===== config.mk =====
export PLATFORM = asap7
export DESIGN_NAME = dmac_multi_channel_ctrl_flat
export DESIGN_NICKNAME = d
export VERILOG_FILES = /design/src/rtl/dmac_multi_channel_ctrl_if.sv /design/src/rtl/dmac_multi_channel_ctrl.sv /design/src/flat_wrapper.sv
export SDC_FILE = /design/constraint.sdc
export NUM_CORES = 2
export LEC_CHECK = 0
export ABC_AREA = 1
export ABC_CLOCK_PERIOD_IN_PS = 2840
export BUFFER_PORTS_ARGS = -buffer_cell BUFx3_ASAP7_75t_R
export CAP_MARGIN = 20
export CORE_ASPECT_RATIO = 1.75
export CORE_MARGIN = 1
export CORE_UTILIZATION = 55
export CORNER = TC
export CTS_BUF_LIST = BUFx2_ASAP7_75t_R BUFx4_ASAP7_75t_R BUFx8_ASAP7_75t_R
export DETAILED_ROUTE_END_ITERATION = 12
export GPL_TIMING_DRIVEN = 0
export PLACE_DENSITY_LB_ADDON = 0.2
export SETUP_SLACK_MARGIN = 5.0
export SLEW_MARGIN = 40
export SYNTH_ARGS = -nofsm -noshare
export SYNTH_HDL_FRONTEND = slang
export SYNTH_SLANG_ARGS = --single-unit

===== constraint.sdc =====
# times in ps, capacitances in fF
create_clock -name clk -period 2840 [get_ports clk]
set_clock_uncertainty 5 [all_clocks]
set_input_delay 568 -clock clk [delete_from_list [all_inputs] [get_ports clk]]
set_output_delay 568 -clock clk [all_outputs]
set_load 5 [all_outputs]

===== src/rtl/dmac_multi_channel_ctrl_if.sv =====
// dmac_multi_channel_ctrl_if: command, buffer-level, burst-engine and status signals of the multi-channel DMA controller
interface dmac_multi_channel_ctrl_if #(
   parameter int ADDR_WD = 32,
   parameter int DATA_WD = 32,
   parameter int CHANNEL_COUNT = 4,
   parameter int MAX_BURST_LEN = 16
);
   localparam int OFS_WD = $clog2(DATA_WD / 8);
   localparam int CH_WD = $clog2(CHANNEL_COUNT);
   localparam int FL_WD = $clog2(MAX_BURST_LEN) + 1;
   logic cmd_valid, cmd_ready;
   logic [CH_WD-1:0] cmd_channel;
   logic [ADDR_WD-1:0] cmd_src_addr, cmd_dst_addr, cmd_len;
   logic [1:0] cmd_burst;
   logic [2:0] cmd_size;
   logic [CHANNEL_COUNT*FL_WD-1:0] buf_fill_level;
   logic rd_req_valid, rd_req_ack, rd_req_done, rd_resp_valid;
   logic [CH_WD-1:0] rd_req_channel, rd_resp_channel;
   logic [ADDR_WD-1:0] rd_req_addr, rd_req_length, rd_req_next_addr, rd_req_next_length;
   logic [1:0] rd_req_burst;
   logic [2:0] rd_req_size;
   logic wr_req_valid, wr_req_ack, wr_req_done;
   logic [CH_WD-1:0] wr_req_channel;
   logic [ADDR_WD-1:0] wr_req_addr, wr_req_length, wr_req_next_addr, wr_req_next_length;
   logic [1:0] wr_req_burst;
   logic [2:0] wr_req_size;
   logic [OFS_WD-1:0] wr_req_data_offset;
   logic [CHANNEL_COUNT-1:0] ch_busy, ch_done;
   modport master (
      input cmd_valid, cmd_channel, cmd_src_addr, cmd_dst_addr, cmd_len, cmd_burst, cmd_size, buf_fill_level,
      input rd_req_ack, rd_req_next_addr, rd_req_next_length, rd_req_done, rd_resp_valid, rd_resp_channel,
      input wr_req_ack, wr_req_next_addr, wr_req_next_length, wr_req_done,
      output cmd_ready, rd_req_valid, rd_req_channel, rd_req_addr, rd_req_length, rd_req_burst, rd_req_size,
      output wr_req_valid, wr_req_channel, wr_req_addr, wr_req_length, wr_req_burst, wr_req_size, wr_req_data_offset,
      output ch_busy, ch_done
   );
   modport slave (
      output cmd_valid, cmd_channel, cmd_src_addr, cmd_dst_addr, cmd_len, cmd_burst, cmd_size, buf_fill_level,
      output rd_req_ack, rd_req_next_addr, rd_req_next_length, rd_req_done, rd_resp_valid, rd_resp_channel,
      output wr_req_ack, wr_req_next_addr, wr_req_next_length, wr_req_done,
      input cmd_ready, rd_req_valid, rd_req_channel, rd_req_addr, rd_req_length, rd_req_burst, rd_req_size,
      input wr_req_valid, wr_req_channel, wr_req_addr, wr_req_length, wr_req_burst, wr_req_size, wr_req_data_offset,
      input ch_busy, ch_done
   );
endinterface


===== src/rtl/dmac_multi_channel_ctrl.sv =====
// dmac_multi_channel_ctrl: per-channel DMA transfer contexts round-robin arbitrated onto shared read and write burst engines
module dmac_multi_channel_ctrl #(
   parameter int ADDR_WD = 32,
   parameter int DATA_WD = 32,
   parameter int CHANNEL_COUNT = 4,
   parameter int MAX_BURST_LEN = 16,
   parameter int RD_MAX_OUTSTANDING = 8
) (
   input logic clk,
   input logic rst,
   dmac_multi_channel_ctrl_if.master bus
);
   localparam int OFS_WD = $clog2(DATA_WD / 8);
   localparam int CH_WD = $clog2(CHANNEL_COUNT);
   localparam int FL_WD = $clog2(MAX_BURST_LEN) + 1;
   localparam int OC_WD = $clog2(RD_MAX_OUTSTANDING + 1);
   localparam logic [0:0] IDLE = 1'b0, ACTIVE = 1'b1;
   logic [0:0] st [CHANNEL_COUNT];
   logic [ADDR_WD-1:0] rd_ptr [CHANNEL_COUNT], rd_len [CHANNEL_COUNT], wr_ptr [CHANNEL_COUNT], wr_len [CHANNEL_COUNT];
   logic [OFS_WD-1:0] ofs [CHANNEL_COUNT];
   logic [1:0] burst [CHANNEL_COUNT];
   logic [2:0] size [CHANNEL_COUNT];
   logic [OC_WD-1:0] oc [CHANNEL_COUNT];
   logic [CHANNEL_COUNT-1:0] busy, rd_dn, wr_dn, rd_el, wr_el, done_q;
   logic rd_v, wr_v, accept;
   logic [CH_WD-1:0] rd_sel, wr_sel, rd_rr, wr_rr;
   logic [CH_WD:0] rd_pick, wr_pick;
   // scan downwards so the first eligible channel at or after start wins
   function automatic logic [CH_WD:0] pick(input logic [CHANNEL_COUNT-1:0] el, input logic [CH_WD-1:0] start);
      int j;
      pick = '0;
      for (int k = CHANNEL_COUNT - 1; k >= 0; k--) begin
         j = (int'(start) + k) % CHANNEL_COUNT;
         if (el[j]) pick = {1'b1, CH_WD'(j)};
      end
   endfunction
   function automatic logic [CH_WD-1:0] nxt(input logic [CH_WD-1:0] c);
      return CH_WD'((int'(c) + 1) % CHANNEL_COUNT);
   endfunction
   always_comb begin
      for (int i = 0; i < CHANNEL_COUNT; i++) busy[i] = st[i] == ACTIVE;
   end
   always_comb begin
      for (int i = 0; i < CHANNEL_COUNT; i++) begin
         rd_el[i] = st[i] == ACTIVE && !rd_dn[i] && oc[i] < OC_WD'(RD_MAX_OUTSTANDING);
         wr_el[i] = st[i] == ACTIVE && !wr_dn[i] &&
                    (bus.buf_fill_level[i*FL_WD +: FL_WD] >= FL_WD'(MAX_BURST_LEN) || (rd_dn[i] && oc[i] == '0));
      end
   end
   assign rd_pick = pick(rd_el, rd_rr);
   assign wr_pick = pick(wr_el, wr_rr);
   assign accept = bus.cmd_valid && bus.cmd_ready;
   assign bus.cmd_ready = !busy[bus.cmd_channel];
   assign bus.ch_busy = busy;
   assign bus.ch_done = done_q;
   assign bus.rd_req_valid = rd_v;
   assign bus.rd_req_channel = rd_sel;
   assign bus.rd_req_addr = rd_ptr[rd_sel];
   assign bus.rd_req_length = rd_len[rd_sel];
   assign bus.rd_req_burst = burst[rd_sel];
   assign bus.rd_req_size = size[rd_sel];
   assign bus.wr_req_valid = wr_v;
   assign bus.wr_req_channel = wr_sel;
   assign bus.wr_req_addr = wr_ptr[wr_sel];
   assign bus.wr_req_length = wr_len[wr_sel];
   assign bus.wr_req_burst = burst[wr_sel];
   assign bus.wr_req_size = size[wr_sel];
   assign bus.wr_req_data_offset = ofs[wr_sel];
   always_ff @(posedge clk or posedge rst) begin
      if (rst) begin
         for (int i = 0; i < CHANNEL_COUNT; i++) begin
            st[i] <= IDLE;
            rd_ptr[i] <= '0;
            rd_len[i] <= '0;
            wr_ptr[i] <= '0;
            wr_len[i] <= '0;
            ofs[i] <= '0;
            burst[i] <= '0;
            size[i] <= '0;
            oc[i] <= '0;
         end
         rd_dn <= '0;
         wr_dn <= '0;
         done_q <= '0;
         rd_v <= 1'b0;
         wr_v <= 1'b0;
         rd_sel <= '0;
         wr_sel <= '0;
         rd_rr <= '0;
         wr_rr <= '0;
      end else begin
         done_q <= '0;
         // an ack and a response to the same channel cancel; a stray response never underflows
         for (int i = 0; i < CHANNEL_COUNT; i++)
            oc[i] <= (rd_v && bus.rd_req_ack && rd_sel == CH_WD'(i) && !(bus.rd_resp_valid && bus.rd_resp_channel == CH_WD'(i))) ? oc[i] + 1'b1 :
                     (bus.rd_resp_valid && bus.rd_resp_channel == CH_WD'(i) && !(rd_v && bus.rd_req_ack && rd_sel == CH_WD'(i)) && oc[i] != '0) ? oc[i] - 1'b1 : oc[i];
         if (!rd_v) begin
            rd_v <= rd_pick[CH_WD];
            if (rd_pick[CH_WD]) rd_sel <= rd_pick[CH_WD-1:0];
         end else if (bus.rd_req_ack) begin
            rd_ptr[rd_sel] <= bus.rd_req_next_addr;
            rd_len[rd_sel] <= bus.rd_req_next_length;
            if (bus.rd_req_done) rd_dn[rd_sel] <= 1'b1;
            rd_rr <= nxt(rd_sel);
            rd_v <= 1'b0;
         end
         if (!wr_v) begin
            wr_v <= wr_pick[CH_WD];
            if (wr_pick[CH_WD]) wr_sel <= wr_pick[CH_WD-1:0];
         end else if (bus.wr_req_ack) begin
            wr_ptr[wr_sel] <= bus.wr_req_next_addr;
            wr_len[wr_sel] <= bus.wr_req_next_length;
            if (bus.wr_req_done) begin
               wr_dn[wr_sel] <= 1'b1;
               st[wr_sel] <= IDLE;
               done_q[wr_sel] <= 1'b1;
            end
            wr_rr <= nxt(wr_sel);
            wr_v <= 1'b0;
         end
         if (accept) begin
            rd_ptr[bus.cmd_channel] <= bus.cmd_src_addr;
            wr_ptr[bus.cmd_channel] <= bus.cmd_dst_addr;
            rd_len[bus.cmd_channel] <= bus.cmd_len;
            wr_len[bus.cmd_channel] <= bus.cmd_len;
            ofs[bus.cmd_channel] <= bus.cmd_src_addr[OFS_WD-1:0];
            burst[bus.cmd_channel] <= bus.cmd_burst;
            size[bus.cmd_channel] <= bus.cmd_size;
            rd_dn[bus.cmd_channel] <= 1'b0;
            wr_dn[bus.cmd_channel] <= 1'b0;
            if (bus.cmd_len == '0) done_q[bus.cmd_channel] <= 1'b1;
            else st[bus.cmd_channel] <= ACTIVE;
         end
      end
   end
endmodule


===== src/flat_wrapper.sv =====
// flat-port wrapper written by rule: the top's interface ports become plain ports
module dmac_multi_channel_ctrl_flat 
#(
   parameter int ADDR_WD = 32,
   parameter int DATA_WD = 32,
   parameter int CHANNEL_COUNT = 4,
   parameter int MAX_BURST_LEN = 16,
   parameter int RD_MAX_OUTSTANDING = 8
)
  (clk, rst, bus_cmd_valid, bus_cmd_channel, bus_cmd_src_addr, bus_cmd_dst_addr, bus_cmd_len, bus_cmd_burst, bus_cmd_size, bus_buf_fill_level, bus_rd_req_ack, bus_rd_req_next_addr, bus_rd_req_next_length, bus_rd_req_done, bus_rd_resp_valid, bus_rd_resp_channel, bus_wr_req_ack, bus_wr_req_next_addr, bus_wr_req_next_length, bus_wr_req_done, bus_cmd_ready, bus_rd_req_valid, bus_rd_req_channel, bus_rd_req_addr, bus_rd_req_length, bus_rd_req_burst, bus_rd_req_size, bus_wr_req_valid, bus_wr_req_channel, bus_wr_req_addr, bus_wr_req_length, bus_wr_req_burst, bus_wr_req_size, bus_wr_req_data_offset, bus_ch_busy, bus_ch_done);
  dmac_multi_channel_ctrl_if #(.ADDR_WD(ADDR_WD), .DATA_WD(DATA_WD), .CHANNEL_COUNT(CHANNEL_COUNT), .MAX_BURST_LEN(MAX_BURST_LEN)) bus_i ();
  input logic clk;
  input logic rst;
  input wire logic [$bits(bus_i.cmd_valid)-1:0] bus_cmd_valid;
  input wire logic [$bits(bus_i.cmd_channel)-1:0] bus_cmd_channel;
  input wire logic [$bits(bus_i.cmd_src_addr)-1:0] bus_cmd_src_addr;
  input wire logic [$bits(bus_i.cmd_dst_addr)-1:0] bus_cmd_dst_addr;
  input wire logic [$bits(bus_i.cmd_len)-1:0] bus_cmd_len;
  input wire logic [$bits(bus_i.cmd_burst)-1:0] bus_cmd_burst;
  input wire logic [$bits(bus_i.cmd_size)-1:0] bus_cmd_size;
  input wire logic [$bits(bus_i.buf_fill_level)-1:0] bus_buf_fill_level;
  input wire logic [$bits(bus_i.rd_req_ack)-1:0] bus_rd_req_ack;
  input wire logic [$bits(bus_i.rd_req_next_addr)-1:0] bus_rd_req_next_addr;
  input wire logic [$bits(bus_i.rd_req_next_length)-1:0] bus_rd_req_next_length;
  input wire logic [$bits(bus_i.rd_req_done)-1:0] bus_rd_req_done;
  input wire logic [$bits(bus_i.rd_resp_valid)-1:0] bus_rd_resp_valid;
  input wire logic [$bits(bus_i.rd_resp_channel)-1:0] bus_rd_resp_channel;
  input wire logic [$bits(bus_i.wr_req_ack)-1:0] bus_wr_req_ack;
  input wire logic [$bits(bus_i.wr_req_next_addr)-1:0] bus_wr_req_next_addr;
  input wire logic [$bits(bus_i.wr_req_next_length)-1:0] bus_wr_req_next_length;
  input wire logic [$bits(bus_i.wr_req_done)-1:0] bus_wr_req_done;
  output wire logic [$bits(bus_i.cmd_ready)-1:0] bus_cmd_ready;
  output wire logic [$bits(bus_i.rd_req_valid)-1:0] bus_rd_req_valid;
  output wire logic [$bits(bus_i.rd_req_channel)-1:0] bus_rd_req_channel;
  output wire logic [$bits(bus_i.rd_req_addr)-1:0] bus_rd_req_addr;
  output wire logic [$bits(bus_i.rd_req_length)-1:0] bus_rd_req_length;
  output wire logic [$bits(bus_i.rd_req_burst)-1:0] bus_rd_req_burst;
  output wire logic [$bits(bus_i.rd_req_size)-1:0] bus_rd_req_size;
  output wire logic [$bits(bus_i.wr_req_valid)-1:0] bus_wr_req_valid;
  output wire logic [$bits(bus_i.wr_req_channel)-1:0] bus_wr_req_channel;
  output wire logic [$bits(bus_i.wr_req_addr)-1:0] bus_wr_req_addr;
  output wire logic [$bits(bus_i.wr_req_length)-1:0] bus_wr_req_length;
  output wire logic [$bits(bus_i.wr_req_burst)-1:0] bus_wr_req_burst;
  output wire logic [$bits(bus_i.wr_req_size)-1:0] bus_wr_req_size;
  output wire logic [$bits(bus_i.wr_req_data_offset)-1:0] bus_wr_req_data_offset;
  output wire logic [$bits(bus_i.ch_busy)-1:0] bus_ch_busy;
  output wire logic [$bits(bus_i.ch_done)-1:0] bus_ch_done;
  assign bus_i.cmd_valid = bus_cmd_valid;
  assign bus_i.cmd_channel = bus_cmd_channel;
  assign bus_i.cmd_src_addr = bus_cmd_src_addr;
  assign bus_i.cmd_dst_addr = bus_cmd_dst_addr;
  assign bus_i.cmd_len = bus_cmd_len;
  assign bus_i.cmd_burst = bus_cmd_burst;
  assign bus_i.cmd_size = bus_cmd_size;
  assign bus_i.buf_fill_level = bus_buf_fill_level;
  assign bus_i.rd_req_ack = bus_rd_req_ack;
  assign bus_i.rd_req_next_addr = bus_rd_req_next_addr;
  assign bus_i.rd_req_next_length = bus_rd_req_next_length;
  assign bus_i.rd_req_done = bus_rd_req_done;
  assign bus_i.rd_resp_valid = bus_rd_resp_valid;
  assign bus_i.rd_resp_channel = bus_rd_resp_channel;
  assign bus_i.wr_req_ack = bus_wr_req_ack;
  assign bus_i.wr_req_next_addr = bus_wr_req_next_addr;
  assign bus_i.wr_req_next_length = bus_wr_req_next_length;
  assign bus_i.wr_req_done = bus_wr_req_done;
  assign bus_cmd_ready = bus_i.cmd_ready;
  assign bus_rd_req_valid = bus_i.rd_req_valid;
  assign bus_rd_req_channel = bus_i.rd_req_channel;
  assign bus_rd_req_addr = bus_i.rd_req_addr;
  assign bus_rd_req_length = bus_i.rd_req_length;
  assign bus_rd_req_burst = bus_i.rd_req_burst;
  assign bus_rd_req_size = bus_i.rd_req_size;
  assign bus_wr_req_valid = bus_i.wr_req_valid;
  assign bus_wr_req_channel = bus_i.wr_req_channel;
  assign bus_wr_req_addr = bus_i.wr_req_addr;
  assign bus_wr_req_length = bus_i.wr_req_length;
  assign bus_wr_req_burst = bus_i.wr_req_burst;
  assign bus_wr_req_size = bus_i.wr_req_size;
  assign bus_wr_req_data_offset = bus_i.wr_req_data_offset;
  assign bus_ch_busy = bus_i.ch_busy;
  assign bus_ch_done = bus_i.ch_done;
  dmac_multi_channel_ctrl #(.ADDR_WD(ADDR_WD), .DATA_WD(DATA_WD), .CHANNEL_COUNT(CHANNEL_COUNT), .MAX_BURST_LEN(MAX_BURST_LEN), .RD_MAX_OUTSTANDING(RD_MAX_OUTSTANDING)) u_core (.clk(clk), .rst(rst), .bus(bus_i));
endmodule

* After elaboration in Yosys (flattened, before gate mapping) *
Cells that the tools add are included.

storage, ports and cells
  bits of input ports = 261
  register bits = 582
  output and inout bits = 155

cells by class
  order comparisons = 28
  bitwise gates (word level) = 20
  mux-type cells = 132
  reduce and logical (&&, ||, !) cells = 94
  equal/unequal tests = 6
  add/subtract/negate cells = 16

operators by type and width
  cell                                                        number
  2-to-1 mux 128 bit                                          12
  bitwise mux 128 bit                                         8
  2-to-1 mux 32 bit                                           11
  binary-select mux 32 bit (select 2 bit)                     4
  demux 32 bit (select 2 bit)                                 3
  2-to-1 mux 4 bit                                            26
  logical AND 1 bit                                           48
  2-to-1 mux 3 bit                                            13
  logical NOT 32 bit                                          1
  less-than comparator 3 x 4 -> 1 bit, second input constant  6
  2-to-1 mux 1 bit                                            24
  greater-or-equal comparator 5 bit, second input constant    4
  binary-select mux 1 bit (select 2 bit)                      9
  logical NOT 1 bit                                           17
  adder 4 x 1 -> 4 bit, second input constant                 4
  bitwise mux 8 bit                                           2
  logical NOT 4 bit                                           4
  less-than comparator 4 bit, second input constant           4
  OR 4 bit                                                    4
  nonzero test 4 bit                                          4
  subtractor 4 x 1 -> 4 bit, second input constant            4
  less-than comparator 2 x 3 -> 1 bit, second input constant  5
  2-to-1 mux 2 bit                                            7
  bitwise AND 4 bit                                           3
  other kinds (22)                                            69

* Depth between registers and ports, before layout *
  depth in word-level cells = 13
  mapped depth = 13
  mapped depth without buffers = 12

* Least setup slack after synthesis *
No wires, ideal clock.

  path kind = input -> output
  start point = in bus_cmd_channel[0]
  end point = out bus_cmd_ready
  path slack = 1622.1 ps
  buffers on the path = 0
  stages = 4
  arrival = 644.9 ps
  cell sequence = INVx1 NAND2x1 NOR2x1 NOR3x2

between the ends
  longest elaborated chain between the ends = 3

ends and longest elaborated chain
  what                                    line                           RTL
  start: declaration                      flat_wrapper.sv:15             input wire logic [$bits(bus_i.cmd_channel)-1:0] bus_cmd_channel;
  binary-select mux 1 bit (select 2 bit)  dmac_multi_channel_ctrl.sv:53  assign bus.cmd_ready = !busy[bus.cmd_channel];
  2-to-1 mux 1 bit (not written as such)  dmac_multi_channel_ctrl.sv:53
  logical NOT 1 bit                       dmac_multi_channel_ctrl.sv:53
  end: declaration                        flat_wrapper.sv:32             output wire logic [$bits(bus_i.cmd_ready)-1:0] bus_cmd_ready;

No other way between the ends. The select of a mux whose other input is x is not followed.

* Final worst setup path *
  start point = in bus_cmd_channel[1]
  end point = out bus_cmd_ready

The elaborated chain is that of the path after synthesis.

==> run summary <==
Peak supply drop -> 0.778 mV
Hold EP -> u_core.ofs[0]$_DFFE_PP0P_
Run status -> finished clean
Fraction of layout cells with a size suffix above 1 -> 0.325
Peak fanout along the critical path -> 3
Fill cells -> 5330
Synth Instances -> 3991
CTS tree -> built
Grt ovf -> 0
Clk buf depth -> 3
Syn Area/Cell -> 0.129 um^2
CP Data Arrival Time -> 695 ps
Critical Path RT -> 2267 ps
Post-CTS Resized -> 0
Core area -> 928 um^2
First-pass GRT wire length -> 23.3 mm
Compound-gate portion of the synthesized area -> 0.209
Largest net degree at the start of global routing -> 38
Endpoints failing setup -> 0
Drt pass-1 iters -> 5
Die Width -> 25.1 um
Antenna diode count -> 0
Tcrit/Tclk final -> 0.447
Hold_buf cts -> 0
Critical Path Start -> bus_cmd_channel[1]
Setup TNS Final -> 0 ps
Layout area overhead -> 17.9%
FF-to-FF Start -> u_core.bus.rd_req_channel[0]$_DFFE_PP0P_
Top cell type's share of synthesized area -> 0.430
DRC -> 0
Worst Tran Pin Value -> 104 ps
Pre-CTS WS -> 1571 ps
Cell Pwr Density -> 2580 nW/um^2
Xor/xnor share of the synthesized area -> 0.00375
Die Ht -> 42.4 um
Most frequent cells in the layout -> AO21x1 (655), AND2x2 (649), DFFASRHQNx1 (582), TIEHIx1 (582), INVx1 (471)
Adder-cell share of the synthesized area -> 0.00318
RSZ-0062 raised after global routing -> false
Die Area -> 1060 um^2
Min-delay worst type -> flip-flop to flip-flop
Max-slew violation count -> 0
R2R Path End -> u_core.oc[7]$_DFFE_PP0P_
Io pins -> 416
Final Worst Setup Slack -> 1572 ps
Hold Fails Final Rpt -> 0
Synth unique cells -> 29
Number of global-route vias before repair -> 38100
DR iter-0 viols -> 1071
Total GRT Usage -> 0.180
Startpoint Class -> input port
CTS buffer count -> 68
FF-to-FF path depth -> 13
WL M2 -> 4.55 mm
Worst skew pair latency -> 96 ps
Routed wl M4 -> 2.51 mm
Post-synthesis simple-gate area fraction -> 0.265
Top cells by area, synth -> DFFASRHQNx1 (43%), AO21x1 (11%), AND2x2 (11%)
Post-CTS setup buffers -> 0
Fin Hold WS -> 63.9 ps
Slew headroom -> 0.675
FMAX -> 788 MHz
R2R Setup Slk -> 2332 ps
Post-layout min period -> 1268 ps
Drt wl/cell -> 3.02 um
Hold_sp -> u_core.ofs[0]$_DFFE_PP0P_
Post-DP HPWL -> 12.4 mm
Largest family of logic cells by synthesized area -> simple AND/OR/NAND/NOR gates
PortBufs -> 399
Largest area contributor in the netlist -> DFFASRHQNx1
Num rows -> 149
Final net count -> 5329
Reg clk slew, reported paths -> 17 ps
ANT nets after route -> 0
Sequential share of the synthesized area -> 0.430
Yosys reg bits -> 582
Initial Util -> 0.553
Leak Pwr -> 461 nW
Critical path class -> input port to output pin
Final WL -> 16.3 mm
Commonest non-fill, non-tap cell in the layout -> AO21x1
Number of vias per cell -> 7.84
Crit end category -> output pin
GP Congestion -> 0.640
Vias -> 42400
Synth Cell Area -> 513 um^2
M3 Wirelength -> 8.70 mm
CTS sink count -> 582
Hold path cells -> 2
Warnings, synthesis -> 1
H-tree Lvls -> 3
Max-cap violations -> 0
CTS root buffer -> BUFx8
cell families (layout without fill, tap and decap cells):
kind of cell             Yosys count  after routing
other                              1            582
adder cells (fa/ha/maj)            8              8
XOR/XNOR                          12             12
buffers and inverters            781           1317
flip-flops                       582            582
AND/OR/NAND/NOR                 1546           1546
AO/OA/AOI/OAI                   1061           1061
worst max path at each step:
stage,to,cells after the start,slack [ps]
floorplan,u_core.burst[0]$_DFFE_PP0P_,1,639
finish,bus_cmd_ready,6,1572
global route,bus_cmd_ready,6,1568
global placement,u_core.rd_len[40]$_DFF_PP0_,2,87
detailed placement,bus_cmd_ready,6,1571
CTS,bus_cmd_ready,6,1571
cell type report:
type                       count  area, um^2  area share
buffer                       303        24.6      0.0406
inverter                     478        21.0      0.0348
sequential                   582         221       0.365
timing repair buffer         418        40.9      0.0677
clock buffer                 109        16.3      0.0270
clock inverter                 9       0.569    0.000940
tap                          298        8.69      0.0144
tie                          582        25.5      0.0421
multi-input combinational   2627         247       0.408
routing by layer:
layer,global-route usage,vias up,part of all wire
M2,0.363,23200,0.28
M5,0.0454,14,0.034
M4,0.0590,452,0.15
M1,-,14800,-
M7,0.000519,-,0.00031
M6,0,2,0.00043
M3,0.408,3871,0.53
state kept, by name, summed over array words and instances (netlist names), 2 cells and up:
name,flops
u_core.wr_len,128
u_core.wr_ptr,128
u_core.bus.ch_busy,4
u_core.bus.ch_done,4
u_core.ofs,8
u_core.bus.rd_req_channel,2
u_core.rd_dn,4
u_core.size,12
u_core.oc,16
u_core.rd_ptr,128
u_core.wr_dn,4
u_core.burst,8
u_core.bus.wr_req_channel,2
u_core.wr_rr,2
u_core.rd_len,128
u_core.rd_rr,2
worst max-delay path, cell delays in order:
cell     delay [ps]
BUFx3            18
INVx1            15
NAND2x1          17
OAI22x1          24
NOR3x2           23
BUFx3            29
power breakdown:
group          total, mW  switching [mW]  leakage, nW  internal [mW]
clock network      0.197          0.0897         22.0          0.108
registers          0.453          0.0561         98.3          0.397
logic              0.912           0.488          341          0.423
stage by stage:
step,util,area (um^2),std cells,power (mW)
after floorplan,-,538,4572,1.15
after global placement,0.627,582,5269,1.36
after detailed placement,0.634,588,5288,1.36
after CTS,0.652,605,5406,1.55
after global routing,0.652,605,5406,1.60
final,0.652,605,5406,1.56
cell usage after synthesis (all sizes together):
| master | n |
|---|---|
| AO21 | 655 |
| OA22 | 1 |
| TIEHI | 1 |
| OA21 | 139 |
| OR3 | 254 |
| OR2 | 2 |
| AOI22 | 1 |
| FA | 8 |
| XNOR2 | 5 |
| NOR2 | 195 |
| AND2 | 649 |
| NAND2 | 41 |
| AO22 | 1 |
| INV | 478 |
| AO221 | 142 |
| BUF | 303 |
| OAI22 | 6 |
| OR4 | 10 |
| AND3 | 394 |
| NOR3 | 1 |
| XOR2 | 7 |
| OAI21 | 25 |
| AOI21 | 91 |
| DFFASRHQN | 582 |
(Power assumes the default switching activity.)
